$ cat src/rtl/poly_tone_gen.sv
// Polyphonic square-wave buzzer: per-key sync + debounce, programmable
// half-period dividers per channel, and a selectable mixer into one pin.
module poly_tone_gen #(
    parameter int NCH        = 8,
    parameter int DIV_W      = 24,
    parameter int DEB_CYCLES = 12000,
    parameter int DEB_W      = 16
) (
    input  logic             CLK_IN,
    input  logic             RST,
    input  logic [NCH-1:0]   SW,
    input  logic             CFG_WE,
    input  logic [3:0]       CFG_ADDR,
    input  logic [DIV_W-1:0] CFG_DATA,
    input  logic [1:0]       MODE,
    output logic             BZ,
    output logic [NCH-1:0]   ACTIVE
);

    localparam logic [DEB_W-1:0] DEB_LAST = DEB_W'(DEB_CYCLES - 1);

    // C5..C6 at 12 MHz; higher channels start disabled.
    function automatic logic [DIV_W-1:0] f_default(input int ch);
        logic [31:0] v;
        case (ch)
            0:       v = 32'd11472;
            1:       v = 32'd10221;
            2:       v = 32'd9104;
            3:       v = 32'd8595;
            4:       v = 32'd7653;
            5:       v = 32'd6818;
            6:       v = 32'd6072;
            7:       v = 32'd5730;
            default: v = 32'd0;
        endcase
        return v[DIV_W-1:0];
    endfunction

    logic [NCH-1:0]            r_sync1, r_sync2, r_stable;
    logic [NCH-1:0][DEB_W-1:0] r_deb_cnt;
    logic [NCH-1:0][DIV_W-1:0] r_half, r_cnt;
    logic [NCH-1:0]            r_wave;
    logic                      r_bz;
    logic [NCH-1:0]            r_active;

    logic [NCH-1:0] w_on, w_wr, w_gw;
    logic           w_mono, w_mix;

    always_comb begin
        w_mono = 1'b0;
        for (int i = 0; i < NCH; i++) begin
            w_on[i] = !r_stable[i] && (r_half[i] != '0);
            // Addresses >= NCH never match, so out-of-range writes are dropped.
            w_wr[i] = CFG_WE && (CFG_ADDR == 4'(i));
            if (w_on[i])
                w_mono = r_wave[i];
        end
        w_gw = w_on & r_wave;
        case (MODE)
            2'd0:    w_mix = ^w_gw;
            2'd1:    w_mix = |w_gw;
            2'd2:    w_mix = w_mono;
            default: w_mix = 1'b0;
        endcase
    end

    always_ff @(posedge CLK_IN or posedge RST) begin
        if (RST) begin
            r_sync1   <= '1;
            r_sync2   <= '1;
            r_stable  <= '1;
            r_deb_cnt <= '0;
            r_cnt     <= '0;
            r_wave    <= '0;
            r_bz      <= 1'b0;
            r_active  <= '0;
            for (int i = 0; i < NCH; i++)
                r_half[i] <= f_default(i);
        end else begin
            r_sync1  <= SW;
            r_sync2  <= r_sync1;
            r_bz     <= w_mix;
            r_active <= w_on;
            for (int i = 0; i < NCH; i++) begin
                if (r_sync2[i] != r_stable[i]) begin
                    if (r_deb_cnt[i] == DEB_LAST) begin
                        r_stable[i]  <= r_sync2[i];
                        r_deb_cnt[i] <= '0;
                    end else begin
                        r_deb_cnt[i] <= r_deb_cnt[i] + 1'b1;
                    end
                end else begin
                    r_deb_cnt[i] <= '0;
                end

                // A retune restarts phase so a shorter half can never be overrun.
                if (w_wr[i]) begin
                    r_half[i] <= CFG_DATA;
                    r_cnt[i]  <= '0;
                    r_wave[i] <= 1'b0;
                end else if (!w_on[i]) begin
                    r_cnt[i]  <= '0;
                    r_wave[i] <= 1'b0;
                end else if (r_cnt[i] == r_half[i] - 1'b1) begin
                    r_cnt[i]  <= '0;
                    r_wave[i] <= ~r_wave[i];
                end else begin
                    r_cnt[i]  <= r_cnt[i] + 1'b1;
                end
            end
        end
    end

    assign BZ     = r_bz;
    assign ACTIVE = r_active;

endmodule

$ cat config.mk
export PLATFORM = asap7
export DESIGN_NAME = poly_tone_gen
export DESIGN_NICKNAME = d
export VERILOG_FILES = /design/src/rtl/poly_tone_gen.sv
export SDC_FILE = /design/constraint.sdc
export NUM_CORES = 1
export LEC_CHECK = 0
export ABC_AREA = 1
export BUFFER_PORTS_ARGS = -buffer_cell BUFx3_ASAP7_75t_R
export CAP_MARGIN = 30
export CORE_UTILIZATION = 55
export CORNER = TC
export DETAILED_ROUTE_END_ITERATION = 7
export GPL_TIMING_DRIVEN = 0
export HOLD_SLACK_MARGIN = 6.0
export MAX_ROUTING_LAYER = M5
export PLACE_DENSITY = 0.76
export SYNTH_ARGS = -nofsm -noshare
export SYNTH_HDL_FRONTEND = slang
export SYNTH_SLANG_ARGS = --single-unit
$ cat constraint.sdc
# times in ps, capacitances in fF
create_clock -name CLK_IN -period 2140 [get_ports CLK_IN]
set_clock_uncertainty 5 [all_clocks]
set_input_delay 107 -clock CLK_IN [delete_from_list [all_inputs] [get_ports CLK_IN]]
set_output_delay 107 -clock CLK_IN [all_outputs]
set_load 1 [all_outputs]
==> reports/results.tsv, run 1 <==
metric	value	unit
status	finished, final reports clean	
largest net degree at the start of global routing	86	
via density per instance	6.814	
ANT cells	0	
adder-cell share of the synthesized area	0	
post-layout util	0.6144	
worst rel slew slack	0.3354	
Pre-antenna DRT Iters	4	
Cell Area, Synth	491.6	um2
Worst-Skew Late Latency	106	ps
synthesis-to-finish area growth	10.85	%
vias post-DR	30466	
M4 wire length	832	um
Hold Path Class	in -> reg	
Slew @ Worst Pin	212.7	ps
area share of and/or/nand/nor cells after synthesis	0.3055	
Critical Path RT	2219	ps
post-synthesis sequential area ratio	0.4265	
Final period util	0.2245	
DIE HEIGHT	31.90	um
Tmin final	480.5	ps
detailed placement HPWL	6221	um
GRT Total Usage	0.1317	
Mapped Cells	3516	
Peak Freq	2081	MHz
Die Wd	31.90	um
M2 wire length	3242	um
# setup viols final	0	
Top FF cell, synth	DFFASRHQNx1	
xor/xnor share of the synthesized area	0.1094	
Post-DRT Antenna Nets	0	
share of cells above drive strength 1	0.1967	
post-synthesis compound-gate area fraction	0.1016	
worst hold slack	13.92	ps
Starting DRT DRC Count	761	
clk root buf	BUFx8	
routed wire length	8498	um
ys async rst share	1.000	
# DRC	0	
number of global-route vias before repair	27313	
htree depth	1	
CP Launch Type	flip-flop	
Core Footprint	886.9	um2
Post-CTS Setup Bufs	0	
combinational family with the most area after synthesis	simple AND/OR/NAND/NOR gates	
M3 wire len	4279	um
io pins	50	
Final Hold Viols	0	
CTS Buf Count	31	
Crit path arrival time	559	ps
std cell rows	110	
Mean Syn Cell Area	0.1398	um2
RSZ-0062 raised after global routing	no	
nature of the critical path endpoint	flip-flop	
Final Net Count	4212	
Max Buffers Root-to-Sink	3	
power per cell area	1646	mW/mm2
Initial Utilization	0.5542	
CTS tree	done	
setup tns final	0	ps
critical path class	reg -> reg	
R2R setup slack	1659	ps
area of the die	0.001017	mm2
Unique masters post-synth	44	
CTS clk-pin slew, worst paths	19	ps
YS warnings	1	
Port Buffers	49	
RePlAce Congestion	0.6150	
Slew Viols, Final	0	
DR WL/cell	1.901	um
first-pass GRT wire length	13600	um
clk sink count	553	
Layout fillers	4617	
# Max-Cap Violations	0	
Synth Register Bits	553	
Leakage	0.3603	uW
Peak supply drop	1.016	mV
Congestion Overflow GR	0	
Max Fanout on Critical Path	10	
-- Yosys cell counts (16+ instances only) --
cell type / count / area, um2
NAND2x2: 16 / 2.333
AND4x1: 29 / 2.960
XNOR2x2: 76 / 12.19
NOR2x1: 468 / 40.94
NOR3x1: 47 / 7.538
NAND2x1: 362 / 31.67
NOR2x2: 36 / 5.249
OAI21x1: 78 / 9.098
AND3x4: 17 / 3.470
AOI21x1: 66 / 7.698
INVx1: 498 / 21.78
OA21x2: 55 / 5.613
NAND3x1: 50 / 8.019
BUFx2: 50 / 3.645
AND2x2: 142 / 12.42
XOR2x2: 255 / 40.90
DFFASRHQNx1: 553 / 209.6
AO21x1: 291 / 25.46
OR4x1: 24 / 2.449
AND3x1: 266 / 23.27
OR3x1: 59 / 5.161
-- registers in the layout, summed over array words and instances, names as in the netlist --
signal	cells
ACTIVE	8
r_cnt	192
r_sync1	8
r_stable	8
r_deb_cnt	128
r_half	192
r_wave	8
BZ	1
r_sync2	8
-- what timing repair did --
item,4_1_cts,5_1_grt
hold buffers,12,2
gates resized for setup,0,0
endpoints found under the hold margin,42,2
-- area by class of cell --
cell class,instances,area [um2],area share
multi-input combinational,2391,253.9,0.4660
sequential,553,209.6,0.3847
tie,553,24.19,0.04439
inverter,502,22.12,0.04059
clock buffer,43,11.08,0.02034
timing repair buffer,70,8.369,0.01536
tap,276,8.048,0.01477
buffer,69,5.978,0.01097
clock inverter,14,1.575,0.002890
-- final timing paths --
check	startpoint	to	depth (start not counted)
max	r_half[1]$_DFFE_PP0P_	r_cnt[19]$_DFF_PP0_	15
max reg2reg	r_half[1]$_DFFE_PP0P_	r_cnt[19]$_DFF_PP0_	15
min	SW[7]	r_sync1[7]$_DFF_PP1_	2
min in group asynchronous	RST	r_deb_cnt[125]$_DFF_PP0_	3
min reg2reg	r_sync1[4]$_DFF_PP1_	r_sync2[4]$_DFF_PP1_	1
max in group asynchronous	RST	r_half[55]$_DFFE_PP1P_	6
-- per-stage QoR --
stage	cells	setup slack, ps	instance area, um2	power, uW
3_5_place_dp	4400	1666	531.2	678.5
4_1_cts	4469	1662	544.7	899.4
6_report	4471	1659	544.9	896.7
2_1_floorplan	4068	908.5	515.7	647.7
5_1_grt	4471	1638	544.9	926.5
3_3_place_gp	4393	529.5	528.0	675.9
-- report_power, final --
group          leakage (uW)  switching, uW  internal (uW)  total, uW
clock                0.0188            111            112        222
sequential           0.0888           60.9            289        350
combinational         0.253            148            175        324
-- placed cells by master (no fill, tap or decap), types with 4 or more instances in the layout --
| cell type | synthesis | layout |
|---|---|---|
| AND2x2 | 142 | 142 |
| AND3x1 | 266 | 266 |
| AND3x4 | 17 | 17 |
| AND4x1 | 29 | 29 |
| AND5x1 | 9 | 9 |
| AO21x1 | 291 | 291 |
| AOI21x1 | 66 | 66 |
| BUFx16f | 0 | 28 |
| BUFx2 | 50 | 70 |
| BUFx24 | 0 | 7 |
| BUFx3 | 10 | 59 |
| BUFx6f | 4 | 4 |
| BUFx8 | 0 | 6 |
| DFFASRHQNx1 | 553 | 553 |
| INVx1 | 498 | 497 |
| INVx2 | 4 | 4 |
| INVx3 | 0 | 5 |
| NAND2x1 | 362 | 362 |
| NAND2x2 | 16 | 16 |
| NAND3x1 | 50 | 50 |
| NAND3x2 | 4 | 4 |
| NOR2x1 | 468 | 468 |
| NOR2x2 | 36 | 36 |
| NOR3x1 | 47 | 47 |
| OA211x2 | 4 | 4 |
| OA21x2 | 55 | 55 |
| OAI21x1 | 78 | 78 |
| OR2x2 | 10 | 10 |
| OR3x1 | 59 | 59 |
| OR4x1 | 24 | 24 |
| OR5x1 | 5 | 5 |
| TIEHIx1 | 1 | 553 |
| XNOR2x2 | 76 | 76 |
| XOR2x2 | 255 | 255 |
-- kinds of logic (layout without fill, tap and decap cells) --
group	after synthesis	count (layout)
compound gates	505	505
xor+xnor	335	335
buf+inv	571	698
flops	553	553
other cells	1	553
simple gates	1551	1551
-- worst max-delay path, cell delays in order, from the launching register on --
cell and delay, ps:
DFFASRHQNx1 80, NAND2x2 29, NOR2x2 25, NAND2x2 26, NOR2x2 27, NAND2x2 24, NOR2x1 14, XOR2x2 37
XOR2x1 22, NOR2x1 15, NAND2x1 13, INVx1 10, AND2x2 21, AOI21x1 33, BUFx3 40, AND3x1 30
-- layer usage --
layer	share of wire	GRT usage
M2	0.38	0.2580
M3	0.50	0.2099
M4	0.098	0.01498
M5	0.017	0.01109
M6	0	-
M7	0	-
Power figures use the tool's default switching activity.
==> inputs of run 2 (changes only) <==
==> constraint.sdc (replaced) <==
# times in ps, capacitances in fF
create_clock -name CLK_IN -period 430 [get_ports CLK_IN]
set_clock_uncertainty 5 [all_clocks]
set_input_delay 21.5 -clock CLK_IN [delete_from_list [all_inputs] [get_ports CLK_IN]]
set_output_delay 21.5 -clock CLK_IN [all_outputs]
set_load 1 [all_outputs]
==> reports/results.tsv, run 2 (same netlist as run 1, synthesis figures left out) <==
metric	value	unit	change
critical path's largest stage delay	71	ps	was 80 ps
status	finished with violations		was finished, final reports clean
GRT Total Usage	0.1419		was 0.1317
CTS tree	done		unchanged
RSZ-0062 raised after global routing	yes		was no
Starting DRT DRC Count	705		was 761
Critical Path RT	509	ps	was 2219 ps
critical path class	reg -> reg		unchanged
io pins	50		unchanged
critical register-to-register path startpoint	r_half[144]$_DFFE_PP0P_		was r_half[1]$_DFFE_PP0P_
R2R depth	16		was 15
CP Launch Type	flip-flop		unchanged
Slew @ Worst Pin	300.9	ps	was 212.7 ps
largest net degree at the start of global routing	124		was 86
Peak supply drop	4.334	mV	was 1.016 mV
routed wire length	9309	um	was 8498 um
Final period util	1.017		was 0.2245
share of cells above drive strength 1	0.2749		was 0.1967
nature of the critical path endpoint	flip-flop		unchanged
DIE HEIGHT	31.90	um	unchanged
Storage cell area	209.6	um2	unchanged
r2r endpoint	r_cnt[146]$_DFF_PP0_		was r_cnt[19]$_DFF_PP0_
area of the die	0.001017	mm2	unchanged
cell mode on critical path	NOR2x1		was NAND2x2
number of global-route vias before repair	29562		was 27.31k
Crit path arrival time	517	ps	was 559 ps
# setup viols final	30		was 0
vias post-DR	32658		was 30.47k
Die Wd	31.90	um	unchanged
Pre-antenna DRT Iters	4		unchanged
Final Net Count	4596		was 4212
CTS clk-pin slew, worst paths	17	ps	was 19 ps
Hold Path Class	in -> async		was in -> reg
busiest grt layer	M2		unchanged
DR WL/cell	1.918	um	was 1.901 um
Finished Layout Cells	4853		was 4471
top cell family by delay on the critical path	simple AND/OR/NAND/NOR gates		unchanged
# Max-Cap Violations	0		unchanged
Regs by FF count	r_cnt x192, r_half x192, r_deb_cnt x128		unchanged
ANT cells	0		unchanged
RePlAce Congestion	0.6165		was 0.6150
M2 usage in global routing	0.2668		was 0.2580
power per cell area	8097	mW/mm2	was 1646 mW/mm2
clk sink count	553		unchanged
Core Footprint	886.9	um2	unchanged
M4 Use GR	0.01749		was 0.01498
Tmin final	437.2	ps	was 480.5 ps
commonest non-fill, non-tap cells in the layout	DFFASRHQNx1 (553), TIEHIx1 (553), INVx1 (493), NOR2x1 (454), NAND2x1 (343)		was DFFASRHQNx1 (553), TIEHIx1 (553), INVx1 (497), NOR2x1 (468), NAND2x1 (362)
placed insts	4398		was 4400
Multi-input gate area	257.6	um2	was 253.9 um2
synthesis-to-finish area growth	18.17	%	was 10.85%
pre-CTS setup slack	-36.80	ps	was 1666 ps
Final Hold Viols	0		unchanged
Worst-Skew Late Latency	106	ps	about the same
Port Buffers	49		unchanged
clk root buf	BUFx8		unchanged
Post-DRT Antenna Nets	0		unchanged
Peak Freq	2287	MHz	was 2081 MHz
first-pass GRT wire length	14660	um	was 13600 um
critical-path cell list	NAND2x2 -> BUFx6f -> XOR2x2 -> XOR2x2 -> NAND2x1 -> NOR2x1 -> NAND2x1 -> NOR2x1 -> NAND3x1 -> NOR2x1 -> NAND3x1 -> NOR3x1 -> AO21x1 -> BUFx6f -> BUFx12f -> NOR2x2		was NAND2x2 -> NOR2x2 -> NAND2x2 -> NOR2x2 -> NAND2x2 -> NOR2x1 -> XOR2x2 -> XOR2x1 -> NOR2x1 -> NAND2x1 -> INVx1 -> AND2x2 -> AOI21x1 -> BUFx3 -> AND3x1
R2R setup slack	-7	ps	was 1659 ps
Initial Utilization	0.5542		unchanged
Max Fanout on Critical Path	6		was 10
crit path max-delay cell type	DFFASRHQNx1		unchanged
# DRC	0		unchanged
CTS Buf Count	31		unchanged
std cell rows	110		unchanged
final setup margin	-7.246	ps	was 1659 ps
htree depth	1		unchanged
Leakage	0.4116	uW	was 0.3603 uW
failing checks	setup timing		
via density per instance	6.729		was 6.814
Layout fillers	4534		was 4617
Slew Viols, Final	0		unchanged
worst rel slew slack	0.05958		was 0.3354
setup tns final	-57.46	ps	was 0 ps
Max Buffers Root-to-Sink	3		unchanged
Buf/Inv on CP	3		was 2
Congestion Overflow GR	0		unchanged
detailed placement HPWL	6283	um	was 6221 um
M3 Usage GRT	0.2326		was 0.2099
CP startpoint	r_half[144]$_DFFE_PP0P_		was r_half[1]$_DFFE_PP0P_
==> run 2: cell types whose count changed in the layout (fill, tap and decap cells not counted), moves of 4 or more <==
cell / delta
BUFx3: +206
BUFx2: +160
AND2x2: -20
AND2x4: +20
NAND2x1: -19
NAND2x2: +19
BUFx6f: +16
NOR2x1: -14
NOR2x2: +14
AND3x1: -8
AND3x2: +7
BUFx12f: +4
INVx1: -4
==> run 2: worst max-delay path by stage <==
stage	to	slack (ps)	depth (start not counted)
finish	r_cnt[146]$_DFF_PP0_	-7	16
detailed placement	r_cnt[19]$_DFF_PP0_	-37	15
global placement	r_half[149]$_DFFE_PP1P_	-180	2
global route	r_cnt[104]$_DFF_PP0_	-20	15
floorplan	r_cnt[107]$_DFF_PP0_	1	15
CTS	r_cnt[103]$_DFF_PP0_	-3	15
==> run 2: metal layers <==
metal | routed length, um | share of wire
M2 | 3360 | 0.36
M3 | 4839 | 0.52
M4 | 925 | 0.099
M5 | 184 | 0.020
M6 | 0 | 0
M7 | 0 | 0
==> run 2: tightest hold or removal path, cell delays in order <==
cell,delay (ps)
BUFx2,15
BUFx3,16
BUFx2,28
CKINVDCx16,10
BUFx2,71
==> run 2: layout make-up <==
class	instances	area share
inverters	502	0.03871
clock buffers	42	0.01878
flip-flops and latches	553	0.3609
plain buffers	69	0.01140
multi-input cells	2391	0.4435
repair buffers	454	0.06873
clock inverters	13	0.002460
well taps	276	0.01386
tie cells	553	0.04164
==> run 2: per-stage QoR <==
stage | cell area (um2) | utilization | hold WS, ps | power (uW)
floorplan | 515.8 | - | 6.124 | 3214
global placement | 528.2 | 0.5955 | 20.58 | 3351
detailed placement | 530.7 | 0.5983 | 20.58 | 3375
CTS | 566.7 | 0.6390 | 6.105 | 4599
global route | 580.9 | 0.6549 | 6.425 | 4855
finish | 580.9 | 0.6549 | 10.15 | 4703
==> run 2: where the power goes <==
part           leakage (uW)  switching (uW)  internal [uW]
registers            0.0888             254           1440
logic                 0.304             867           1050
clock network        0.0183             548            545
total                 0.412            1670           3030
==> run 2: repair_timing <==
action	4_1_cts	5_1_grt
setup buffers	104	111
pin swaps	21	93
setup endpoints to repair	191	190
endpoints found under the hold margin	436	1
gates cloned	3	7
gates resized for setup	30	79
hold buffers	174	1
==> inputs of run 3 (changes only) <==
--- a/config.mk
+++ b/config.mk
@@ -10,11 +10,13 @@
 export CAP_MARGIN = 30
 export CORE_UTILIZATION = 55
 export CORNER = TC
+export CTS_BUF_LIST = BUFx4_ASAP7_75t_R BUFx8_ASAP7_75t_R
 export DETAILED_ROUTE_END_ITERATION = 7
 export GPL_TIMING_DRIVEN = 0
 export HOLD_SLACK_MARGIN = 6.0
 export MAX_ROUTING_LAYER = M5
 export PLACE_DENSITY = 0.76
+export SLEW_MARGIN = 40
 export SYNTH_ARGS = -nofsm -noshare
 export SYNTH_HDL_FRONTEND = slang
 export SYNTH_SLANG_ARGS = --single-unit
==> reports/results.tsv, run 3 (same netlist as run 1, synthesis figures left out) <==
metric	value	unit	change
RSZ-0062 raised after global routing	yes		unchanged
CTS tree	done		unchanged
via density per instance	6.699		was 6.729
critical path class	reg -> reg		unchanged
Tmin final	434.2	ps	was 437.2 ps
number of global-route vias before repair	29651		was 29.56k
Peak supply drop	3.540	mV	was 4.334 mV
Crit path arrival time	499	ps	was 517 ps
detailed placement HPWL	6278	um	was 6283 um
routed wire length	9306	um	was 9309 um
std cell rows	110		unchanged
Psw	1653	uW	was 1669 uW
io pins	50		unchanged
CTS Buf Count	70		was 31
Buf/Inv on CP	1		was 3
Peak Freq	2303	MHz	was 2287 MHz
critical register-to-register path startpoint	r_half[111]$_DFFE_PP0P_		was r_half[144]$_DFFE_PP0P_
pre-CTS setup slack	-39.11	ps	was -36.80 ps
Initial Utilization	0.5542		unchanged
nature of the critical path endpoint	flip-flop		unchanged
critical path's largest stage delay	71	ps	about the same
commonest non-fill, non-tap cells in the layout	DFFASRHQNx1 (553), TIEHIx1 (553), INVx1 (493), NOR2x1 (457), NAND2x1 (343)		was DFFASRHQNx1 (553), TIEHIx1 (553), INVx1 (493), NOR2x1 (454), NAND2x1 (343)
top cell family by delay on the critical path	simple AND/OR/NAND/NOR gates		unchanged
Congestion Overflow GR	0		unchanged
R2R depth	13		was 16
Slew Viols, Final	0		unchanged
Hold Path Class	in -> reg		was in -> async
CP endpoint	r_cnt[103]$_DFF_PP0_		was r_cnt[146]$_DFF_PP0_
Crit path depth	13		was 16
Max Buffers Root-to-Sink	3		unchanged
status	finished with violations		unchanged
largest net degree at the start of global routing	102		was 124
# Max-Cap Violations	0		unchanged
Post-DRT Antenna Nets	0		unchanged
RePlAce Congestion	0.6165		unchanged
switching share of power	0.3412		was 0.3548
cell mode on critical path	NOR2x1		unchanged
synthesis-to-finish area growth	18.48	%	was 18.17%
crit path max-delay cell type	DFFASRHQNx1		unchanged
final setup margin	-4.221	ps	was -7.246 ps
worst rel slew slack	0.3407		was 0.05958
Internal	3191	uW	was 3034 uW
clock power share	0.262		was 0.232
Port Buffers	49		unchanged
failing checks	setup timing		unchanged
sequential group share of total power	0.351		was 0.360
clk sink count	553		unchanged
Final period util	1.010		was 1.017
htree depth	3		was 1
first-pass GRT wire length	14590	um	was 14660 um
Max Fanout on Critical Path	10		was 6
critical-path cell list	NAND2x1 -> NOR2x1 -> NAND2x1 -> NOR2x1 -> NAND3x1 -> NOR3x1 -> XOR2x2 -> XOR2x2 -> NAND3x1 -> NOR2x1 -> AOI21x1 -> BUFx6f -> AND3x4		was NAND2x2 -> BUFx6f -> XOR2x2 -> XOR2x2 -> NAND2x1 -> NOR2x1 -> NAND2x1 -> NOR2x1 -> NAND3x1 -> NOR2x1 -> NAND3x1 -> NOR3x1 -> AO21x1 -> BUFx6f -> BUFx12f -> NOR2x2
Final Hold Viols	0		unchanged
power per cell area	8317	mW/mm2	was 8097 mW/mm2
Pre-antenna DRT Iters	4		unchanged
Leakage	0.4120	uW	was 0.4116 uW
Starting DRT DRC Count	643		was 705
area of the die	0.001017	mm2	unchanged
power share of the combinational group	0.388		was 0.407
Worst-Skew Late Latency	93	ps	was 106 ps
clk root buf	BUFx8		unchanged
# DRC	0		unchanged
DR WL/cell	1.909	um	was 1.918 um
Slew @ Worst Pin	211.0	ps	was 300.9 ps
Finished Layout Cells	4875		was 4853
# setup viols final	27		was 30
share of cells above drive strength 1	0.2783		was 0.2749
CTS clk-pin slew, worst paths	15	ps	was 17 ps
Core Footprint	886.9	um2	unchanged
R2R setup slack	-4	ps	was -7 ps
Critical Path RT	495	ps	was 509 ps
DIE HEIGHT	31.90	um	unchanged
CP startpoint	r_half[111]$_DFFE_PP0P_		was r_half[144]$_DFFE_PP0P_
r2r endpoint	r_cnt[103]$_DFF_PP0_		was r_cnt[146]$_DFF_PP0_
GRT Total Usage	0.1428		was 0.1419
CP Launch Type	flip-flop		unchanged
Final Net Count	4598		was 4596
placed insts	4398		unchanged
Regs by FF count	r_cnt x192, r_half x192, r_deb_cnt x128		unchanged
ANT cells	0		unchanged
vias post-DR	32658		unchanged
Die Wd	31.90	um	unchanged
[run 3: changes by cell type in the layout (fill, tap and decap cells not counted), moves of 10 or more]
cell and delta:
BUFx3 -10, BUFx4 +24, BUFx8 +75, BUFx16f -28, BUFx2 -32
[run 3: timing repair]
action / CTS / global route
setup endpoints to repair: 191 / 192
hold endpoints to repair: 369 / 0
setup buffers: 88 / 114
gates cloned: 0 / 9
hold buffers: 151 / 0
pin swaps: 19 / 90
[run 3: power groups by stage]
stage | sequential [uW] | clock [uW] | combinational (uW)
floorplan | 1730 | 0 | 1490
global placement | 1770 | 0 | 1580
detailed placement | 1770 | 0 | 1610
CTS | 1710 | 1280 | 1780
global route | 1720 | 1330 | 1960
finish | 1700 | 1270 | 1880
[run 3: layout make-up]
class                      instances  area (um2)
fill                            4491       304.5
timing repair buffer             417       37.24
clock inverter                    11      0.7144
clock buffer                     103       16.27
tap                              276       8.048
multi-input combinational       2391       257.1
sequential                       553       209.6
inverter                         502       22.51
buffer                            69       6.648
tie                              553       24.19
[run 3: stage by stage]
step / util / area [um2] / total power, uW / TNS (ps) / hold slack [ps]
after global routing: 0.6567 / 582.4 / 5010 / -947.5 / 5.818
after CTS: 0.6398 / 567.5 / 4763 / -25.72 / 6.100
after floorplan: - / 515.8 / 3214 / 0 / 6.124
after global placement: 0.5955 / 528.2 / 3351 / -15782 / 20.58
final: 0.6567 / 582.4 / 4844 / -76.16 / 10.78
after detailed placement: 0.5983 / 530.7 / 3375 / -4690 / 20.58
[run 3: how the worst min path moves through the flow]
stage | start | slack (ps) | to | cells past startpoint
global route | CFG_DATA[4] | 6 | r_half[4]$_DFFE_PP1P_ | 4
CTS | CFG_DATA[23] | 6 | r_half[143]$_DFFE_PP0P_ | 4
detailed placement | SW[0] | 21 | r_sync1[0]$_DFF_PP1_ | 1
floorplan | SW[0] | 6 | r_sync1[0]$_DFF_PP1_ | 0
global placement | SW[0] | 21 | r_sync1[0]$_DFF_PP1_ | 1
finish | CFG_DATA[23] | 11 | r_half[143]$_DFFE_PP0P_ | 4
[run 3: worst reg2reg max path: cells and delay by family, from the launching register on]
kind	cells	stage delay, ps
simple gates	9	205
flops	1	71
xor+xnor	2	66
buf+inv	1	35
compound gates	1	32
[run 3: layer usage]
| layer | routed length, um | global-route usage | up-vias |
|---|---|---|---|
| M1 | - | - | 12650 |
| M7 | 0 | - | - |
| M5 | 215 | 0.02098 | 0 |
| M4 | 958 | 0.02034 | 177 |
| M6 | 0 | - | 0 |
| M2 | 3397 | 0.2665 | 18161 |
| M3 | 4735 | 0.2283 | 1670 |
